## config.mk

```make
export PLATFORM = asap7
export DESIGN_NAME = button_reboot_ctrl
export DESIGN_NICKNAME = d
export VERILOG_FILES = /design/src/rtl/button_reboot_ctrl.sv
export SDC_FILE = /design/constraint.sdc
export NUM_CORES = 1
export LEC_CHECK = 0
export BUFFER_PORTS_ARGS = -buffer_cell BUFx2_ASAP7_75t_R
export CORE_MARGIN = 2
export CORE_UTILIZATION = 45
export CORNER = BC
export CTS_CLUSTER_SIZE = 10
export DETAILED_ROUTE_END_ITERATION = 8
export SLEW_MARGIN = 20
export SYNTH_ARGS = -nofsm -noshare
export SYNTH_HDL_FRONTEND = slang
export SYNTH_SLANG_ARGS = --single-unit
```

## constraint.sdc

```tcl
# times in ps, capacitances in fF
create_clock -name CLK -period 390 [get_ports CLK]
set_clock_uncertainty 10 [all_clocks]
set_input_delay 19.5 -clock CLK [delete_from_list [all_inputs] [get_ports CLK]]
set_output_delay 19.5 -clock CLK [all_outputs]
set_load 1 [all_outputs]
```

## src/rtl/button_reboot_ctrl.sv

```systemverilog
// Debounces the user button into short/long press events; a long hold can pulse RST_N low
// to reboot the FPGA. Drives the active-low RGB LED with press/hold/reboot feedback.
//
// state    | meaning
// ---------+------------------------------------------------------------
// IDLE     | button released, waiting for a press
// DB_PRESS | press seen, waiting for DEBOUNCE_CYCLES stable cycles
// HELD     | press accepted, hold_cnt timing toward a long hold
// DB_REL   | release seen while held, debouncing it (hold_cnt frozen)
// REBOOT   | RST_N driven low for RST_PULSE_CYCLES
// WAIT_REL | long hold handled, waiting for a debounced release
module button_reboot_ctrl #(
   parameter int DEBOUNCE_CYCLES  = 480000,
   parameter int LONG_CYCLES      = 96000000,
   parameter int RST_PULSE_CYCLES = 48
) (
   input  logic       CLK,
   input  logic       RST,
   input  logic       BTN_N,
   input  logic       REBOOT_EN,
   output logic       SHORT_PRESS,
   output logic       LONG_PRESS,
   output logic       RST_N,
   output logic [2:0] LED_N
);

   localparam int CNT_MAX = (DEBOUNCE_CYCLES > RST_PULSE_CYCLES) ? DEBOUNCE_CYCLES
                                                                 : RST_PULSE_CYCLES;
   localparam int CW = (CNT_MAX > 1) ? $clog2(CNT_MAX) : 1;
   localparam int HW = (LONG_CYCLES > 1) ? $clog2(LONG_CYCLES) : 1;

   localparam logic [CW-1:0] DB_LAST    = CW'(DEBOUNCE_CYCLES - 1);
   localparam logic [CW-1:0] PULSE_LAST = CW'(RST_PULSE_CYCLES - 1);
   localparam logic [HW-1:0] LONG_LAST  = HW'(LONG_CYCLES - 1);
   localparam logic [HW-1:0] LONG_HALF  = HW'(LONG_CYCLES / 2);

   localparam logic [2:0] LED_OFF   = 3'b111;
   localparam logic [2:0] LED_BLUE  = 3'b110;
   localparam logic [2:0] LED_GREEN = 3'b101;
   localparam logic [2:0] LED_RED   = 3'b011;

   typedef enum logic [2:0] {
      S_IDLE     = 3'd0,
      S_DB_PRESS = 3'd1,
      S_HELD     = 3'd2,
      S_DB_REL   = 3'd3,
      S_REBOOT   = 3'd4,
      S_WAIT_REL = 3'd5
   } state_t;

   state_t        state, state_nxt;
   logic [CW-1:0] cnt, cnt_nxt;
   logic [HW-1:0] hold_cnt, hold_nxt;
   logic          rebooted, rebooted_nxt;
   logic          sync_1, sync_2;
   logic          pressed;
   logic          short_nxt, long_nxt, rst_n_nxt;
   logic [2:0]    led_nxt;

   // BTN_N is asynchronous to CLK; the FSM only ever looks at sync_2.
   always_ff @(posedge CLK or posedge RST) begin
      if (RST) begin
         sync_1 <= 1'b1;
         sync_2 <= 1'b1;
      end else begin
         sync_1 <= BTN_N;
         sync_2 <= sync_1;
      end
   end

   assign pressed = ~sync_2;

   always_ff @(posedge CLK or posedge RST) begin
      if (RST) begin
         state       <= S_IDLE;
         cnt         <= '0;
         hold_cnt    <= '0;
         rebooted    <= 1'b0;
         SHORT_PRESS <= 1'b0;
         LONG_PRESS  <= 1'b0;
         RST_N       <= 1'b1;
         LED_N       <= LED_OFF;
      end else begin
         state       <= state_nxt;
         cnt         <= cnt_nxt;
         hold_cnt    <= hold_nxt;
         rebooted    <= rebooted_nxt;
         SHORT_PRESS <= short_nxt;
         LONG_PRESS  <= long_nxt;
         RST_N       <= rst_n_nxt;
         LED_N       <= led_nxt;
      end
   end

   always_comb begin
      state_nxt    = state;
      cnt_nxt      = cnt;
      hold_nxt     = hold_cnt;
      rebooted_nxt = rebooted;
      short_nxt    = 1'b0;
      long_nxt     = 1'b0;
      case (state)
         S_IDLE: begin
            if (pressed) begin
               state_nxt = S_DB_PRESS;
               cnt_nxt   = '0;
            end
         end
         S_DB_PRESS: begin
            if (!pressed) begin
               state_nxt = S_IDLE;
            end else if (cnt == DB_LAST) begin
               state_nxt = S_HELD;
               hold_nxt  = '0;
            end else begin
               cnt_nxt = cnt + CW'(1);
            end
         end
         S_HELD: begin
            if (!pressed) begin
               state_nxt = S_DB_REL;
               cnt_nxt   = '0;
            end else if (hold_cnt == LONG_LAST) begin
               // REBOOT_EN matters only on this decision cycle.
               cnt_nxt      = '0;
               rebooted_nxt = REBOOT_EN;
               if (REBOOT_EN) begin
                  state_nxt = S_REBOOT;
               end else begin
                  long_nxt  = 1'b1;
                  state_nxt = S_WAIT_REL;
               end
            end else begin
               hold_nxt = hold_cnt + HW'(1);
            end
         end
         S_DB_REL: begin
            if (pressed) begin
               state_nxt = S_HELD;
            end else if (cnt == DB_LAST) begin
               short_nxt = 1'b1;
               state_nxt = S_IDLE;
            end else begin
               cnt_nxt = cnt + CW'(1);
            end
         end
         S_REBOOT: begin
            if (cnt == PULSE_LAST) begin
               state_nxt = S_WAIT_REL;
               cnt_nxt   = '0;
            end else begin
               cnt_nxt = cnt + CW'(1);
            end
         end
         S_WAIT_REL: begin
            if (pressed) begin
               cnt_nxt = '0;
            end else if (cnt == DB_LAST) begin
               state_nxt = S_IDLE;
            end else begin
               cnt_nxt = cnt + CW'(1);
            end
         end
         default: begin
            state_nxt = S_IDLE;
            cnt_nxt   = '0;
         end
      endcase
   end

   always_comb begin
      rst_n_nxt = (state != S_REBOOT);
      led_nxt   = LED_OFF;
      case (state)
         S_DB_PRESS, S_DB_REL: led_nxt = LED_BLUE;
         S_HELD:               led_nxt = (hold_cnt >= LONG_HALF) ? LED_GREEN : LED_BLUE;
         S_REBOOT:             led_nxt = LED_RED;
         S_WAIT_REL:           led_nxt = rebooted ? LED_RED : LED_GREEN;
         default:              led_nxt = LED_OFF;
      endcase
   end

endmodule

```

==> flow_metrics.env <==
export IMPL_syn_area_um2=50.8
export IMPL_worstMarginPinSlew_ps=162
export IMPL_drive_above_1_share=0.224
export IMPL_clock_sinks=58
export IMPL_ys_seq_area_frac=0.432
export IMPL_grt_total_usage=0.0562
export IMPL_grt_pass1_wl_mm=1.60
export IMPL_vias_per_cell=7.06
export IMPL_gp_congestion=0.542
export IMPL_ir_drop_mv=4.70
export IMPL_setup_slack_ps=75.6
export IMPL_n_fill_cell=606
export IMPL_path_class="reg -> reg"
export IMPL_synth_comb_area_leader="simple AND/OR/NAND/NOR gates"
export IMPL_htreeDepth=3
export IMPL_detail_route_wl_per_cell_um=1.84
export IMPL_dpl_hpwl_um=681
export IMPL_whs_ps=-3.24
export IMPL_drt_iter0_markers=157
export IMPL_arrival_ps=335
export IMPL_pin_count=10
export IMPL_start_kind="register"
export IMPL_setup_tns_ps=0
export IMPL_synth_xor_area_frac=0.00631
export IMPL_violations="hold timing"
export IMPL_grt_pass1_vias=3385
export IMPL_drc=0
export IMPL_wl_um=953
export IMPL_core_um2=108
export IMPL_rrSetupSlack_ps=76
export IMPL_relSlewSlack=0.495
export IMPL_antenna_left=0
export IMPL_synthDistinctLibCells=32
export IMPL_ys_seq_elements=58
export IMPL_dp_slack_ps=85.6
export IMPL_outcome="finished with violations"
export IMPL_drt_pass1_iterations=4
export IMPL_finalCritPeriodShare=0.806
export IMPL_clockRootBuffer="BUFx2"
export IMPL_fp_row_count=38
export IMPL_finalSetupViolCount=0
export IMPL_chipWidth_um=14.6
export IMPL_netlist_instances=367
export IMPL_cp_max_fo=26
export IMPL_cts_setup_buffers=0
export IMPL_die_area_um2=214
export IMPL_cap_violations=0
export IMPL_slew_violations=0
export IMPL_rsz0062_at_grt="no"
export IMPL_crit_required_ps=411
export IMPL_vias=3649
export IMPL_die_height_um=14.6
export IMPL_clk_pin_slew_worst_paths_ps=22
export IMPL_start_util=0.471
export IMPL_finalHoldViolCount=2
export IMPL_grt_overflow_total=0
export IMPL_synthToLayoutAreaGrowth_pct=12.4
export IMPL_portBuffers=9
export IMPL_nets=440
export IMPL_holdBufCountCts=8
export IMPL_cts_resized=0
export IMPL_syn_avg_cell_area_um2=0.139
export IMPL_power_leakage_uw=0.0265
export IMPL_clk_latency_ps=45
export IMPL_numCtsBuffers=9
export IMPL_synthAdderAreaFrac=0
export IMPL_antenna_diode_count=0
export IMPL_min_period_ps=314
export IMPL_p_per_area_nw_per_um2=11400
export IMPL_max_freq_mhz=3180
export IMPL_grt_max_degree=42
export IMPL_yosysWarnings=1
export IMPL_synth_simple_area_share=0.254
export IMPL_cp_end_kind="register"
export IMPL_synth_compound_area_frac=0.244
export IMPL_clock_path_buffers=2
export IMPL_cts_tree="done"
export IMPL_min_path_type="in -> async"
-- path summary, 6_finish.rpt --
check                                          start                       end  cells after the start
worst min register to register      sync_1$_DFF_PP1_          sync_2$_DFF_PP1_                      1
max in group asynchronous                        RST   hold_cnt[4]$_DFFE_PP0P_                      4
worst min-delay path                             RST  hold_cnt[25]$_DFFE_PP0P_                      3
worst max-delay path            state[1]$_DFFE_PP0P_        cnt[0]$_DFFE_PP0P_                      6
worst max register to register  state[1]$_DFFE_PP0P_        cnt[0]$_DFFE_PP0P_                      6
min in group CLK                           REBOOT_EN      rebooted$_DFFE_PP0P_                      5
-- flip-flops by register name, summed over array words and instances, names as in the netlist --
| register | count |
|---|---|
| sync_1 | 1 |
| LED_N | 3 |
| LONG_PRESS | 1 |
| RST_N | 1 |
| rebooted | 1 |
| state | 3 |
| SHORT_PRESS | 1 |
| hold_cnt | 27 |
| cnt | 19 |
| sync_2 | 1 |
-- critical path: stages, from the launching register on --
cell and delay [ps]:
DFFASRHQNx1 62, INVx1 34, AND3x1 52, NAND2x1 19
OA21x2 52, OA211x2 52, AOI21x1 10
-- cell usage in the layout (no fill, tap or decap), types with 18 or more instances in the layout --
master / instances
DFFASRHQNx1: 58
OR3x1: 22
OAI21x1: 29
TIEHIx1: 58
BUFx2: 29
INVx1: 35
AO21x1: 32
OA21x2: 22
NOR2x1: 18
-- report_power, final --
part	internal, uW	switching (uW)
logic	113	181
clock network	81.5	81.8
registers	167	24.7
total	362	287
-- cells by family (layout without fill, tap and decap cells) --
| group | Yosys count | count (layout) |
|---|---|---|
| xor+xnor | 2 | 2 |
| simple gates | 134 | 134 |
| compound gates | 116 | 116 |
| flops | 58 | 58 |
| other cells | 1 | 58 |
| buf+inv | 56 | 73 |
-- synthesized netlist by cell type --
cell type     n  area (um2)
OR4x2         4       0.467
NOR3x1        2       0.321
OR5x1         6       0.700
XNOR2x2       1       0.160
OR3x4         2       0.262
DFFASRHQNx1  58        22.0
AND4x1        6       0.612
OR4x1        16        1.63
NAND2x1      16        1.40
OR3x1        22        1.92
XOR2x2        1       0.160
OR2x2        11       0.962
OA21x2       22        2.25
AOI21x1      16        1.87
OAI22x1       1       0.146
OR2x4         2       0.233
OA22x2        1       0.146
OA211x2      10        1.17
INVx1        36        1.57
AND5x1        6       0.700
AND3x1       15        1.31
OAI21x1      29        3.38
BUFx6f        2       0.292
BUFx2        18        1.31
AOI22x1       3       0.437
TIEHIx1       1      0.0437
NOR2x1       18        1.57
AND2x2        6       0.525
AO21x1       32        2.80
NAND3x1       1       0.160
AND3x2        1       0.102
AO32x1        2       0.233
-- stage by stage --
step	total power, uW	util	area [um2]	hold slack, ps	cells
detailed placement	490	0.509	55.0	10.7	493
finish	650	0.529	57.1	-3.24	517
global placement	488	0.509	55.0	10.6	493
floorplan	470	-	53.3	-0.472	424
global route	677	0.529	57.1	0.881	517
CTS	653	0.529	57.1	1.90	517
-- layer usage --
layer,global-route usage,vias up,wire length [um],part of all wire
M3,0.124,147,524,0.55
M2,0.117,2086,349,0.37
M4,0.0142,23,56,0.059
M1,-,1393,-,-
M6,0,0,0,0
M7,0,-,0,0
M5,0.0172,0,22,0.023
-- cell type report --
type                    instances  area [um2]  area share
flip-flops and latches         58        22.0       0.385
multi-input cells             252        25.6       0.449
clock buffers                  15        1.46      0.0255
repair buffers                 21        1.65      0.0288
inverters                      36        1.59      0.0278
well taps                      76        2.22      0.0388
tie cells                      58        2.54      0.0444
clock inverters                 1      0.0729     0.00128
(Power assumes the default switching activity.)
